## config.mk

```make
export PLATFORM = asap7
export DESIGN_NAME = lbist_ora_flat
export DESIGN_NICKNAME = d
export VERILOG_FILES = /design/src/rtl/lbist_pkg.sv /design/src/rtl/lbist_ora_if.sv /design/src/rtl/lbist_misr.sv /design/src/rtl/lbist_ora.sv /design/src/flat_wrapper.sv
export SDC_FILE = /design/constraint.sdc
export NUM_CORES = 1
export LEC_CHECK = 0
export BUFFER_PORTS_ARGS = -buffer_cell BUFx4_ASAP7_75t_R
export CAP_MARGIN = 20
export CORE_MARGIN = 1.5
export CORE_UTILIZATION = 34
export CORNER = TC
export DETAILED_ROUTE_END_ITERATION = 7
export HOLD_SLACK_MARGIN = 3.0
export SETUP_SLACK_MARGIN = 10.0
export SLEW_MARGIN = 5
export SYNTH_ARGS = -nofsm -noshare
export SYNTH_HDL_FRONTEND = slang
export SYNTH_SLANG_ARGS = --single-unit
```

## constraint.sdc

```tcl
# times in ps, capacitances in fF
create_clock -name clk -period 640 [get_ports clk]
set_input_delay 32 -clock clk [delete_from_list [all_inputs] [get_ports clk]]
set_output_delay 32 -clock clk [all_outputs]
set_load 2 [all_outputs]
```

## src/rtl/lbist_pkg.sv

```systemverilog
// Shared LBIST constants and the ORA state encoding also used by the BIST controller.
package lbist_pkg;

    localparam logic [31:0] LBIST_POLY    = 32'h04C11DB7;
    localparam logic [31:0] LBIST_SEED    = 32'hFFFFFFFF;
    localparam int unsigned LBIST_N_RESP  = 8;
    localparam int unsigned LBIST_TIMEOUT = 64;

    typedef logic [1:0] ora_state_t;

    localparam ora_state_t ORA_IDLE    = 2'd0;
    localparam ora_state_t ORA_COMPACT = 2'd1;
    localparam ora_state_t ORA_COMPARE = 2'd2;
    localparam ora_state_t ORA_DONE    = 2'd3;

endpackage

```

## src/rtl/lbist_ora_if.sv

```systemverilog
// Store-snoop and result bus between the BIST controller/core side and the ORA.
interface lbist_ora_if;

    logic        test_en;
    logic        mem_we;
    logic [31:0] mem_addr;
    logic [31:0] mem_wdata;
    logic [31:0] golden;
    logic [31:0] signature;
    logic [3:0]  resp_cnt;
    logic        done;
    logic        pass;
    logic        timeout;
    logic        overrun;

    modport master (
        output test_en, mem_we, mem_addr, mem_wdata, golden,
        input  signature, resp_cnt, done, pass, timeout, overrun
    );

    modport slave (
        input  test_en, mem_we, mem_addr, mem_wdata, golden,
        output signature, resp_cnt, done, pass, timeout, overrun
    );

endinterface

```

## src/rtl/lbist_misr.sv

```systemverilog
// 32-bit multiple-input signature register; seed load has priority over a step.
module lbist_misr
    import lbist_pkg::*;
#(
    parameter logic [31:0] POLY = LBIST_POLY,
    parameter logic [31:0] SEED = LBIST_SEED
) (
    input  logic        clk,
    input  logic        nRst,
    input  logic        load_seed,
    input  logic        step,
    input  logic [31:0] data_in,
    output logic [31:0] sig
);

    always_ff @(posedge clk or negedge nRst) begin
        if (!nRst) begin
            sig <= SEED;
        end else if (load_seed) begin
            sig <= SEED;
        end else if (step) begin
            sig <= {sig[30:0], 1'b0} ^ (sig[31] ? POLY : '0) ^ data_in;
        end
    end

endmodule

```

## src/rtl/lbist_ora.sv

```systemverilog
// LBIST output response analyser: snoops data-memory stores, compacts them into
// a MISR signature and reports done/pass against a golden value.
module lbist_ora
    import lbist_pkg::*;
#(
    parameter int unsigned N_RESP  = LBIST_N_RESP,
    parameter logic [31:0] POLY    = LBIST_POLY,
    parameter logic [31:0] SEED    = LBIST_SEED,
    parameter int unsigned TIMEOUT = LBIST_TIMEOUT
) (
    input  logic        clk,
    input  logic        nRst,
    lbist_ora_if.slave  bus
);

    localparam int unsigned TW       = $clog2(TIMEOUT + 1);
    localparam logic [TW-1:0] T_LAST = TW'(TIMEOUT - 1);
    localparam logic [3:0]  CNT_FULL = 4'(N_RESP);
    localparam logic [3:0]  CNT_LAST = 4'(N_RESP - 1);
    localparam logic [31:0] ADDR_LIM = 32'(4 * N_RESP);

    ora_state_t    state;
    logic [3:0]    resp_cnt;
    logic [TW-1:0] timer;
    logic          done;
    logic          pass;
    logic          timeout;
    logic          overrun;
    logic [31:0]   sig;
    logic          accept;
    logic          load_seed;
    logic          misr_step;

    assign accept    = bus.mem_we && (bus.mem_addr[1:0] == 2'b00) && (bus.mem_addr < ADDR_LIM);
    assign load_seed = !bus.test_en || (state == ORA_IDLE);
    assign misr_step = accept && (state == ORA_COMPACT);

    lbist_misr #(
        .POLY (POLY),
        .SEED (SEED)
    ) u_misr (
        .clk       (clk),
        .nRst      (nRst),
        .load_seed (load_seed),
        .step      (misr_step),
        .data_in   (bus.mem_wdata),
        .sig       (sig)
    );

    always_ff @(posedge clk or negedge nRst) begin
        if (!nRst) begin
            state    <= ORA_IDLE;
            resp_cnt <= '0;
            timer    <= '0;
            done     <= 1'b0;
            pass     <= 1'b0;
            timeout  <= 1'b0;
            overrun  <= 1'b0;
        end else if (!bus.test_en) begin
            state    <= ORA_IDLE;
            resp_cnt <= '0;
            timer    <= '0;
            done     <= 1'b0;
            pass     <= 1'b0;
            timeout  <= 1'b0;
            overrun  <= 1'b0;
        end else begin
            case (state)
                ORA_IDLE: begin
                    state <= ORA_COMPACT;
                end
                ORA_COMPACT: begin
                    if (timer != '1) begin
                        timer <= timer + 1'b1;
                    end
                    if (accept && resp_cnt != CNT_FULL) begin
                        resp_cnt <= resp_cnt + 1'b1;
                    end
                    // Completing the run wins over a timeout landing on the same edge.
                    if (accept && resp_cnt == CNT_LAST) begin
                        state <= ORA_COMPARE;
                    end else if (timer == T_LAST) begin
                        state   <= ORA_DONE;
                        done    <= 1'b1;
                        pass    <= 1'b0;
                        timeout <= 1'b1;
                    end
                end
                ORA_COMPARE: begin
                    state <= ORA_DONE;
                    done  <= 1'b1;
                    pass  <= (sig == bus.golden) && !overrun && !accept;
                    if (accept) begin
                        overrun <= 1'b1;
                    end
                end
                default: begin
                    if (accept) begin
                        overrun <= 1'b1;
                        pass    <= 1'b0;
                    end
                end
            endcase
        end
    end

    assign bus.signature = sig;
    assign bus.resp_cnt  = resp_cnt;
    assign bus.done      = done;
    assign bus.pass      = pass;
    assign bus.timeout   = timeout;
    assign bus.overrun   = overrun;

endmodule

```

## src/flat_wrapper.sv

```systemverilog
// flat-port wrapper written by rule: the top's interface ports become plain ports
module lbist_ora_flat import lbist_pkg::*;
#(
    parameter int unsigned N_RESP  = LBIST_N_RESP,
    parameter logic [31:0] POLY    = LBIST_POLY,
    parameter logic [31:0] SEED    = LBIST_SEED,
    parameter int unsigned TIMEOUT = LBIST_TIMEOUT
)
  (clk, nRst, bus_test_en, bus_mem_we, bus_mem_addr, bus_mem_wdata, bus_golden, bus_signature, bus_resp_cnt, bus_done, bus_pass, bus_timeout, bus_overrun);
  lbist_ora_if bus_i ();
  input  logic clk;
  input  logic nRst;
  input wire logic [$bits(bus_i.test_en)-1:0] bus_test_en;
  input wire logic [$bits(bus_i.mem_we)-1:0] bus_mem_we;
  input wire logic [$bits(bus_i.mem_addr)-1:0] bus_mem_addr;
  input wire logic [$bits(bus_i.mem_wdata)-1:0] bus_mem_wdata;
  input wire logic [$bits(bus_i.golden)-1:0] bus_golden;
  output wire logic [$bits(bus_i.signature)-1:0] bus_signature;
  output wire logic [$bits(bus_i.resp_cnt)-1:0] bus_resp_cnt;
  output wire logic [$bits(bus_i.done)-1:0] bus_done;
  output wire logic [$bits(bus_i.pass)-1:0] bus_pass;
  output wire logic [$bits(bus_i.timeout)-1:0] bus_timeout;
  output wire logic [$bits(bus_i.overrun)-1:0] bus_overrun;
  assign bus_i.test_en = bus_test_en;
  assign bus_i.mem_we = bus_mem_we;
  assign bus_i.mem_addr = bus_mem_addr;
  assign bus_i.mem_wdata = bus_mem_wdata;
  assign bus_i.golden = bus_golden;
  assign bus_signature = bus_i.signature;
  assign bus_resp_cnt = bus_i.resp_cnt;
  assign bus_done = bus_i.done;
  assign bus_pass = bus_i.pass;
  assign bus_timeout = bus_i.timeout;
  assign bus_overrun = bus_i.overrun;
  lbist_ora #(.N_RESP(N_RESP), .POLY(POLY), .SEED(SEED), .TIMEOUT(TIMEOUT)) u_core (.clk(clk), .nRst(nRst), .bus(bus_i));
endmodule
```

Word level (Yosys, flattened, before mapping). Index checks and enable logic that the tools add are counted.

Add/sub/neg operators: 2. Eq/ne operators: 21. Magnitude comparators: 1. Bitwise logic cells: 2. Reduce and logical (&&, ||, !) cells: 22. Multiplexer cells: 27.

Operators with widths (number): $mux 32 (2); $eq 32x32->1 (1); $lt 32x6->1 const B (1); $xor 32x27->32 (1); $xor 32x32->32 (1); $mux 27 (1); $mux 7 (3); $mux 1 (12); $mux 4 (3); $ne 2x1->1 const B (5); $ne 4x1->1 const B (2); $ne 4x4->1 const B (2); $reduce_and 2->1 (4); $add 7x1->7 const B (1); $eq 7x6->1 const B (1); $logic_and 1x1->1 (7); $ne 7x7->1 const B (1); $mux 2 (3); $ne 2x2->1 const B (3); $ne 3x3->1 const B (2); $pmux 2 s3 (1); $reduce_and 3->1 (2); $add 4x1->4 const B (1); $eq 4x3->1 const B (1); 11 further kinds (14).

Flip-flop bits (word level): 49.

Depth between registers and ports, before layout. Gate-level depths: netlist of run 1.

Depth after elaboration: 7. Gate-level depth with buffers: 9.

By module. A second synthesis of run 1 with hierarchy kept.

Cells, all modules: 366. Area, all modules: 51.744 µm².

Modules (own cells, without submodules): lbist_misr (sequential area each 12.131 µm², area an instance 30.501 µm², cells each 206, times used 1); lbist_ora (sequential area each 6.444 µm², area an instance 21.243 µm², cells each 160, times used 1).

Worst setup path before layout of run 1. No wires, ideal clock.

Kind: input to register. Start point: input bus_mem_addr[20]. End point: register u_core.u_misr.sig[31]. Cell stages on the path: 9. Path slack: 339.4 ps. Required time: 612.1 ps. Arrival time: 272.7 ps. Path through: OR4x1 -> OR5x1 -> OR4x1 -> BUFx6f -> AO21x1 -> AND2x4 -> BUFx12f -> BUFx12f -> AOI22x1.

Word-level cells in the longest chain between the ends: 4.

Ends and longest elaborated chain: start: declaration (line flat_wrapper.sv:15) `input wire logic [$bits(bus_i.mem_addr)-1:0] bus_mem_addr;`; $lt 32x6->1 (line lbist_ora.sv:34) `assign accept = bus.mem_we && (bus.mem_addr[1:0] == 2'b00) && (bus.mem_addr < ADDR_LIM);`; $logic_and 1x1->1 (line lbist_ora.sv:34); $logic_and 1x1->1 (line lbist_ora.sv:36) `assign misr_step = accept && (state == ORA_COMPACT);`; $reduce_bool 2->1 (no source line); end signal: assignment (line lbist_misr.sv:22) `sig <= {sig[30:0], 1'b0} ^ (sig[31] ? POLY : '0) ^ data_in;`; end: declaration (line lbist_misr.sv:13) `output logic [31:0] sig`.

Every way passes these cells. A chain may end at the register's enable or synchronous reset.

Final worst setup path of run 1.
Start point: register u_core.u_misr.sig[31]. End point: output bus_signature[31].

RTL lines: end: declaration (line flat_wrapper.sv:18) `output wire logic [$bits(bus_i.signature)-1:0] bus_signature;`.

No word-level cell between the ends.

==> results of run 1 <==
## placed cells by master (no fill, tap or decap)
cell	netlist	routed
OAI21x1	3	3
DFFASRHQNx1	49	49
NAND2x1	9	9
XNOR2x2	26	26
INVx1	46	46
OA211x2	3	3
OR2x2	2	2
AOI22x1	36	36
AND5x1	3	3
AND3x1	6	6
AO32x1	1	1
BUFx3	0	1
BUFx2	5	1
AO221x1	1	1
XNOR2x1	1	1
AND4x1	8	8
AND2x4	1	1
TIEHIx1	1	49
OR3x1	6	6
XOR2x2	42	42
AOI21x1	4	4
BUFx8	0	2
BUFx4	0	141
OA22x2	4	4
AO21x1	4	4
OA21x2	8	8
BUFx10	0	1
NOR3x1	1	1
OR5x1	4	4
OR4x1	10	10
AND2x2	6	6
NOR2x1	5	5
## cell families (layout without fill, tap and decap cells)
kind of cell / count (synthesis) / after routing / synth area share, %
compound gates: 64 / 64 / 17.69
xor+xnor: 69 / 69 / 23.26
buf+inv: 56 / 192 / 7.499
flops: 49 / 49 / 39.00
other cells: 1 / 49 / 0.09183
simple gates: 61 / 61 / 12.46
## cell type report
type | instances | share of cell area, %
Tie cell | 49 | 3.258
Timing Repair Buffer | 138 | 21.34
Multi-Input combinational cell | 194 | 38.67
Sequential cell | 49 | 28.24
Tap cell | 86 | 3.812
Inverter | 46 | 3.059
Clock buffer | 8 | 1.618
## per-layer routing
layer / share of wire, % / vias to the layer above / GRT usage [%]
M1: - / 1339 / -
M2: 40 / 1925 / 14.71
M3: 44 / 246 / 12.06
M4: 11 / 57 / 3.388
M5: 4.6 / 0 / 2.365
M6: 0 / 0 / 0
M7: 0 / - / 0
## report_power, final
part | internal [W] | switching, W | total, W
registers | 0.0000695 | 0.00000111 | 0.0000706
clock network | 0.0000312 | 0.0000288 | 0.0000599
logic | 0.0000243 | 0.0000160 | 0.0000404
## path summary, 6_finish.rpt
kind                                    endpoint  slack [ps]  cells after the start
min                        u_core.u_misr.sig[24]           8                      3
max reg2reg                 u_core.u_misr.sig[0]         319                      5
min reg2reg                      u_core.bus.done          57                      1
min in group asynchronous        u_core.bus.pass          18                      2
max in group asynchronous   u_core.u_misr.sig[3]         547                      2
max                            bus_signature[31]         303                      2
## registers in the layout, indices dropped and copies added (netlist names)
| register | cells |
|---|---|
| u_core.bus.pass | 1 |
| u_core.bus.done | 1 |
| u_core.bus.resp_cnt | 4 |
| u_core.u_misr.sig | 32 |
| u_core.timer | 7 |
| u_core.bus.timeout | 1 |
| u_core.state | 2 |
| u_core.bus.overrun | 1 |
## worst max-delay path: cells and delay by family, from the launching register on
family	cells	cell delay (ps)
buffers and inverters	2	127
DFF	1	114
## stage by stage
| step | cells | area, sq um | hold slack [ps] | power [W] | util, % |
|---|---|---|---|---|---|
| finish | 570 | 65.79 | 7.927 | 0.0001709 | 48.13 |
| CTS | 570 | 65.79 | 6.983 | 0.0001724 | 48.13 |
| floorplan | 348 | 49.73 | 5.332 | 0.00009462 | - |
| detailed placement | 561 | 64.65 | 58.72 | 0.0001132 | 47.30 |
| global route | 570 | 65.79 | 4.826 | 0.0001768 | 48.13 |
| global placement | 561 | 64.65 | 58.95 | 0.0001130 | 47.30 |
## repair_timing
action                                  CTS  global route
setup buffers                             0             0
hold buffers                              1             0
resized for setup                         0             0
endpoints found under the setup margin    0             0
endpoints found under the hold margin     5             0
==> results.toml, run 1 <==
[run_status]
run_status = "finished clean"

[floorplan]
die_w_um = 14.84
fp.dieArea_sq_um = 220.1
die_h_um = 14.84
pin_count = 140
rows = 43
core_area_sq_um = 136.7
start_util_pct = 34.85

[timing]
period_share_pct = 52.65
slew_headroom_pct = 48.84
tightest_slew_ps = 163.7
final-hold-violation-count = 0
tns_ps = 0
rsz0062_at_grt = "no"
finalMaxSlewViolations = 0
min_period_ps = 337.0
setup_viol = 0
fmax_mhz = 2968
worst_slack_ps = 303.0
skew_ps = 3.947

[drt]
route.m4.wl_um = 136
via_per_inst = 6.258
wl_m2_um = 486
ant_nets = 0
wl_m3_um = 536
routed_wl_mm = 1.215
drtIter0Drc = 45
drtPass1Iterations = 2
route.detailed.drc = 0
vias = 3567
wl_per_cell_um = 2.132

[setup_path]
critPathLaunch = "u_core.u_misr.sig[31]"
critPathSlowestCell = "DFFASRHQNx1"
crit_arrival_ps = 305
path_class = "reg2out"
end_kind = "primary output"
critical_path_peak_fanout = 11
required_ps = 608
max_stage_delay_ps = 114
reg2reg_from = "u_core.state[1]"
worstPathCellList = "INVx1 > BUFx4"
critical_path.startpoint_type = "flop"

[layout]
final_net_count = 583
multiInputGateArea_sq_um = 25.44
syn_to_final_growth_pct = 38.11
drive_above_1_share_pct = 49.17
diodes = 0
n_fill_cell = 725
seq_area_sq_um = 18.57

[grt]
grt_remaining_overflow = 0
grtUsageTotal_pct = 6.611
grt_max_degree = 50
grt_pass1_vias = 3435
grt_pass1_wl_mm = 1.873

[clocking]
cts_tree = "done"
cts_max_path_buffers = 2
cts_buffers = 5
cts.sinks = 49
clk-insertion-delay-late_ps = 58
path_clk_slew_ps = 28
htree_levels = 2
cts-root-buf = "BUFx4"

[power]
power.leakage_nw = 56.28
powerDensity_nw_per_um2 = 2597
ir_worst_vdd_mv = 1.057

[flow_run]
maxCapViolCount = 0

[yosys]
synth_cells = 300
avgSynthCellArea_sq_um = 0.1588
synth.distinct_cells = 30
ys_warn_count = 1
ys_seq_area_share_pct = 39.00
syn_area_sq_um = 47.63
synth_commonest_cells = "DFFASRHQNx1 (49), INVx1 (46), XOR2x2 (42), AOI22x1 (36), XNOR2x2 (26)"
synth.most_common_cell = "DFFASRHQNx1"
synth_largest_area_cell = "DFFASRHQNx1"
synth-seq-cells = 49
async_flop_share_pct = 100.0
synth-main-ff-cell = "DFFASRHQNx1"
synth_top_area_share_pct = 39.00
netlist_top_cells_area = "DFFASRHQNx1 (39%), XOR2x2 (14%), AOI22x1 (11%)"

[worst_hold_path]
hold_path.class = "in2reg"
hp-start = "bus_mem_wdata[24]"

[placed_design]
io_buffers = 136
place_ws_ps = 245.7
dp_hpwl_um = 971.9
gp_congestion = 0.5799
(Power assumes the default switching activity.)
==> run 2, diff against run 1 <==
- clock period: 640 -> 350 ps (I/O delays scaled with it)
==> run 2 against run 1 <==
Largest cell class unchanged. Routed wire length increased by 1.6%. Non-clock buffer count grew 24. Count of clock-buffer cells in the layout decreased by 1. Hold slack lost 2.6 ps. First-iteration DRC count down 2.2%. Sequential power increased by 83%. Register-to-register slack lost 270 ps. Largest power group unchanged.
==> results.toml, run 2 (same netlist as run 1, synthesis figures left out) <==
[run_status]
run_status = "finished clean"

[floorplan]
die_h_um = 14.84
start_util_pct = 34.85
core_area_sq_um = 136.7
die_w_um = 14.84
rows = 43
pin_count = 140
fp.dieArea_sq_um = 220.1

[setup_path]
critical_path_peak_fanout = 6
critPathSlowestCell = "DFFASRHQNx1"
critical_path.startpoint_type = "flop"
path_class = "reg2reg"
required_ps = 395
crit_arrival_ps = 343
path_common_cell = "OR4x1"
max_stage_delay_ps = 84
worstPathCellList = "OR4x1 > OR4x1 > AOI21x1 > OR4x1 > XOR2x2 > AND2x2"
end_kind = "flop"

[placed_design]
dp.cells = 564
dp_hpwl_um = 986.5
io_buffers = 136
gp_congestion = 0.5902

[drt]
drtIter0Drc = 44
route.detailed.drc = 0
vias = 3682
routed_wl_mm = 1.234
via_per_inst = 6.209
drtPass1Iterations = 3
wl_per_cell_um = 2.081
ant_nets = 0

[timing]
tightest_slew_ps = 168.2
period_share_pct = 85.15
finalMaxSlewViolations = 0
setup_viol = 0
rsz0062_at_grt = "no"
tns_ps = 0
fmax_mhz = 3355
skew_ps = 3.553
min_period_ps = 298.0
slew_headroom_pct = 47.44
final-hold-violation-count = 0

[layout]
biggestRegsByFlops = "u_core.u_misr.sig: 32 flops, u_core.timer: 7 flops, u_core.bus.resp_cnt: 4 flops"
seq_area_sq_um = 18.57
final_common_cell = "BUFx4"
largest_register_ffs = 32
diodes = 0
final_cell_mix = "BUFx4 (141), DFFASRHQNx1 (49), TIEHIx1 (49)"
n_fill_cell = 711
regMostFlops = "u_core.u_misr.sig"
final_net_count = 607
syn_to_final_growth_pct = 41.35
final_cells = 593
multiInputGateArea_sq_um = 25.44
drive_above_1_share_pct = 51.48

[grt]
grt_pass1_wl_mm = 1.919
grt_max_degree = 50
grtUsageTotal_pct = 6.748
grt_remaining_overflow = 0
grt_pass1_vias = 3493

[power]
ir_worst_vdd_mv = 2.022
powerDensity_nw_per_um2 = 4395
power.leakage_nw = 58.05

[clocking]
cts_tree = "done"
clk-insertion-delay-late_ps = 58
cts_max_path_buffers = 2
cts-root-buf = "BUFx4"
path_clk_slew_ps = 26
cts_setup_buffers = 0
cts_hold_buf = 22
cts.sinks = 49
htree_levels = 2
cts_buffers = 5
cts_resized = 0

[flow_run]
maxCapViolCount = 0

[worst_hold_path]
hold_path.class = "in2async"
## run 2: final timing paths
path | from | to | slack [ps] | depth (start not counted)
worst max-delay path | u_core.timer[0] | u_core.timer[3] | 52 | 6
worst min-delay path | nRst | u_core.bus.resp_cnt[3] | 5 | 2
worst max register to register | u_core.timer[0] | u_core.timer[3] | 52 | 6
worst min register to register | u_core.bus.done | u_core.bus.done | 58 | 1
max in group asynchronous | nRst | u_core.u_misr.sig[24] | 269 | 2
min in group clk | bus_mem_wdata[28] | u_core.u_misr.sig[28] | 11 | 4
## run 2: layout make-up
cell class              instances  area share (%)
repair buffers                162           23.60
flip-flops and latches         49           27.59
multi-input cells             194           37.79
tie cells                      49           3.183
inverters                      46           2.988
clock buffers                   7           1.126
well taps                      86           3.725
## run 2: worst max-delay path, delay by kind of cell, from the launching register on
family | cells | cell delay [ps]
AOI/OAI and AO/OA | 1 | 22
xor gates and xnor gates | 1 | 25
DFF | 1 | 84
and+or+nand+nor | 4 | 153
## run 2: report_power, final
part / switching (W) / leakage, nW / internal (W)
combinational: 0.0000304 / 48.0 / 0.0000474
sequential: 0.00000208 / 9.14 / 0.000127
clock: 0.0000504 / 0.904 / 0.0000384
## run 2: metrics by stage
stage	hold WS, ps	area (sq um)	utilization, %	total power (W)	setup WS, ps
2_1_floorplan	-9.168	49.73	-	0.0001730	63.90
3_5_place_dp	55.96	64.97	47.54	0.0002071	27.13
3_3_place_gp	54.12	64.97	47.54	0.0002067	29.12
6_report	5.327	67.33	49.26	0.0002959	51.98
4_1_cts	4.445	67.33	49.26	0.0002986	48.48
5_1_grt	6.325	67.33	49.26	0.0003066	39.75
## run 2: routing by layer
layer / vias up / routed length, um / global-route usage (%)
M1: 1385 / - / -
M2: 1985 / 498 / 15.66
M3: 256 / 541 / 12.06
M4: 56 / 138 / 3.282
M5: 0 / 55 / 2.220
M6: 0 / 0 / 0
M7: - / 0 / 0
==> run 3, diff against run 2 <==
--- a/config.mk
+++ b/config.mk
@@ -13,2 +13,3 @@
 export DETAILED_ROUTE_END_ITERATION = 7
+export GPL_TIMING_DRIVEN = 0
 export HOLD_SLACK_MARGIN = 3.0
--- a/constraint.sdc
+++ b/constraint.sdc
@@ -4,2 +4,2 @@
 set_output_delay 17.5 -clock clk [all_outputs]
-set_load 2 [all_outputs]
+set_load 10 [all_outputs]
==> run 3 against run 2 <==
Non-clock buffer count rose by 9. Sequential share of layout area fell by 0.65 points. Register-to-register slack barely moved. Combinational power rose by 9.0%. Critical path depth fell by 3. Final cell count rose by 1.7%. Hold slack improved by 3.2 ps. Count of clock-buffer cells in the layout did not move. Sequential cell count did not move. Critical path type is now reg2out. Largest cell class unchanged. Clock power rose by 19%.
==> results.toml, run 3 (same netlist as run 1, synthesis figures left out) <==
[grt]
grt_max_degree = 49
grtUsageTotal_pct = 6.901
grt_pass1_vias = 3595
grt_pass1_wl_mm = 1.970
grt_remaining_overflow = 0

[placed_design]
io_buffers = 136
dp_hpwl_mm = 1.014
gp_congestion = 0.5776

[timing]
final-hold-violation-count = 0
tightest_slew_ps = 192.0
skew_ps = 3.829
rsz0062_at_grt = "no"
setup_viol = 0
slew_headroom_pct = 40.01
min_period_ps = 304.6
period_share_pct = 87.03
finalMaxSlewViolations = 0
tns_ps = 0
fmax_mhz = 3283

[drt]
drtIter0Drc = 49
route.detailed.drc = 0
ant_nets = 0
via_per_inst = 6.131
wl_per_cell_um = 2.086
vias = 3697
routed_wl_mm = 1.258
drtPass1Iterations = 2

[power]
power.leakage_nw = 60.51
powerDensity_nw_per_um2 = 4633
ir_worst_vdd_mv = 1.584

[setup_path]
crit_arrival_ps = 287
critPathLaunch = "u_core.u_misr.sig[31]"
critical_path_peak_fanout = 10
critical_path.startpoint_type = "flop"
required_ps = 333
path_class = "reg2out"
reg2reg_from = "u_core.timer[0]"
end_kind = "primary output"

[clocking]
clk-insertion-delay-late_ps = 59
cts_hold_buf = 25
cts.sinks = 49
cts-root-buf = "BUFx4"
cts_max_path_buffers = 2
cts_setup_buffers = 0
cts_buffers = 5
cts_tree = "done"
htree_levels = 2
cts_resized = 0
path_clk_slew_ps = 29

[layout]
final_cell_mix = "BUFx4 (141), DFFASRHQNx1 (49), TIEHIx1 (49)"
multiInputGateArea_sq_um = 25.44
final_net_count = 616
syn_to_final_growth_pct = 44.75
biggestRegsByFlops = "u_core.u_misr.sig: 32 flops, u_core.timer: 7 flops, u_core.bus.resp_cnt: 4 flops"
final_common_cell = "BUFx4"
regMostFlops = "u_core.u_misr.sig"
largest_register_ffs = 32
seq_area_sq_um = 18.57
n_fill_cell = 709
diodes = 0
drive_above_1_share_pct = 52.42
finish.utilization_pct = 50.45

[floorplan]
rows = 43
die_h_um = 14.84
core_area_sq_um = 136.7
start_util_pct = 34.85
fp.dieArea_sq_um = 220.1
pin_count = 140
die_w_um = 14.84

[run_status]
run_status = "finished clean"

[flow_run]
maxCapViolCount = 0

[worst_hold_path]
hold_path.class = "in2reg"
hp-start = "bus_mem_wdata[24]"
-- run 3: cell count changes in the layout (fill, tap and decap cells not counted), sizes merged --
| cell | change |
|---|---|
| BUF | +9 |
| INV | +1 |
-- run 3: worst max-delay path: stages (launching register included) --
cell and delay, ps:
DFFASRHQNx1 64, BUFx2 44, INVx1 59, BUFx4 57
-- run 3: layer usage --
metal	track usage [%]	up-vias	wire length, um
M7	0	-	0
M5	2.256	0	56
M3	12.64	257	561
M4	3.177	60	137
M6	0	0	0
M1	-	1404	-
M2	15.82	1976	502
-- run 3: metrics by stage --
stage	worst slack, ps	cells	hold slack, ps	total power, W	area [sq um]
5_1_grt	33.55	603	6.576	0.0003303	68.95
6_report	45.41	603	8.503	0.0003194	68.95
3_3_place_gp	30.03	570	53.62	0.0002130	66.12
3_5_place_dp	30.94	570	53.93	0.0002135	66.12
4_1_cts	40.74	603	6.705	0.0003231	68.95
2_1_floorplan	63.90	348	-9.168	0.0001740	49.73
-- run 3: area by class of cell --
cell class	count	area share, %
Multi-Input combinational cell	194	36.90
Sequential cell	49	26.94
Timing Repair Buffer	161	22.77
Tap cell	86	3.637
Tie cell	49	3.108
Inverter	46	2.918
Buffer	10	2.263
Clock buffer	7	1.332
Clock inverter	1	0.1269
-- run 3: worst paths after layout --
| path | end | slack [ps] | cells past startpoint |
|---|---|---|---|
| max | bus_signature[31] | 45 | 3 |
| min in group asynchronous | u_core.u_misr.sig[12] | 18 | 3 |
| max reg2reg | u_core.timer[3] | 51 | 6 |
| min reg2reg | u_core.bus.done | 59 | 1 |
| max in group asynchronous | u_core.u_misr.sig[23] | 242 | 3 |
| min | u_core.u_misr.sig[24] | 9 | 4 |
-- run 3: power by group --
group	switching, W	internal, W	total [W]
clock	0.0000542	0.0000513	0.000106
sequential	0.00000207	0.000127	0.000129
combinational	0.0000326	0.0000522	0.0000849
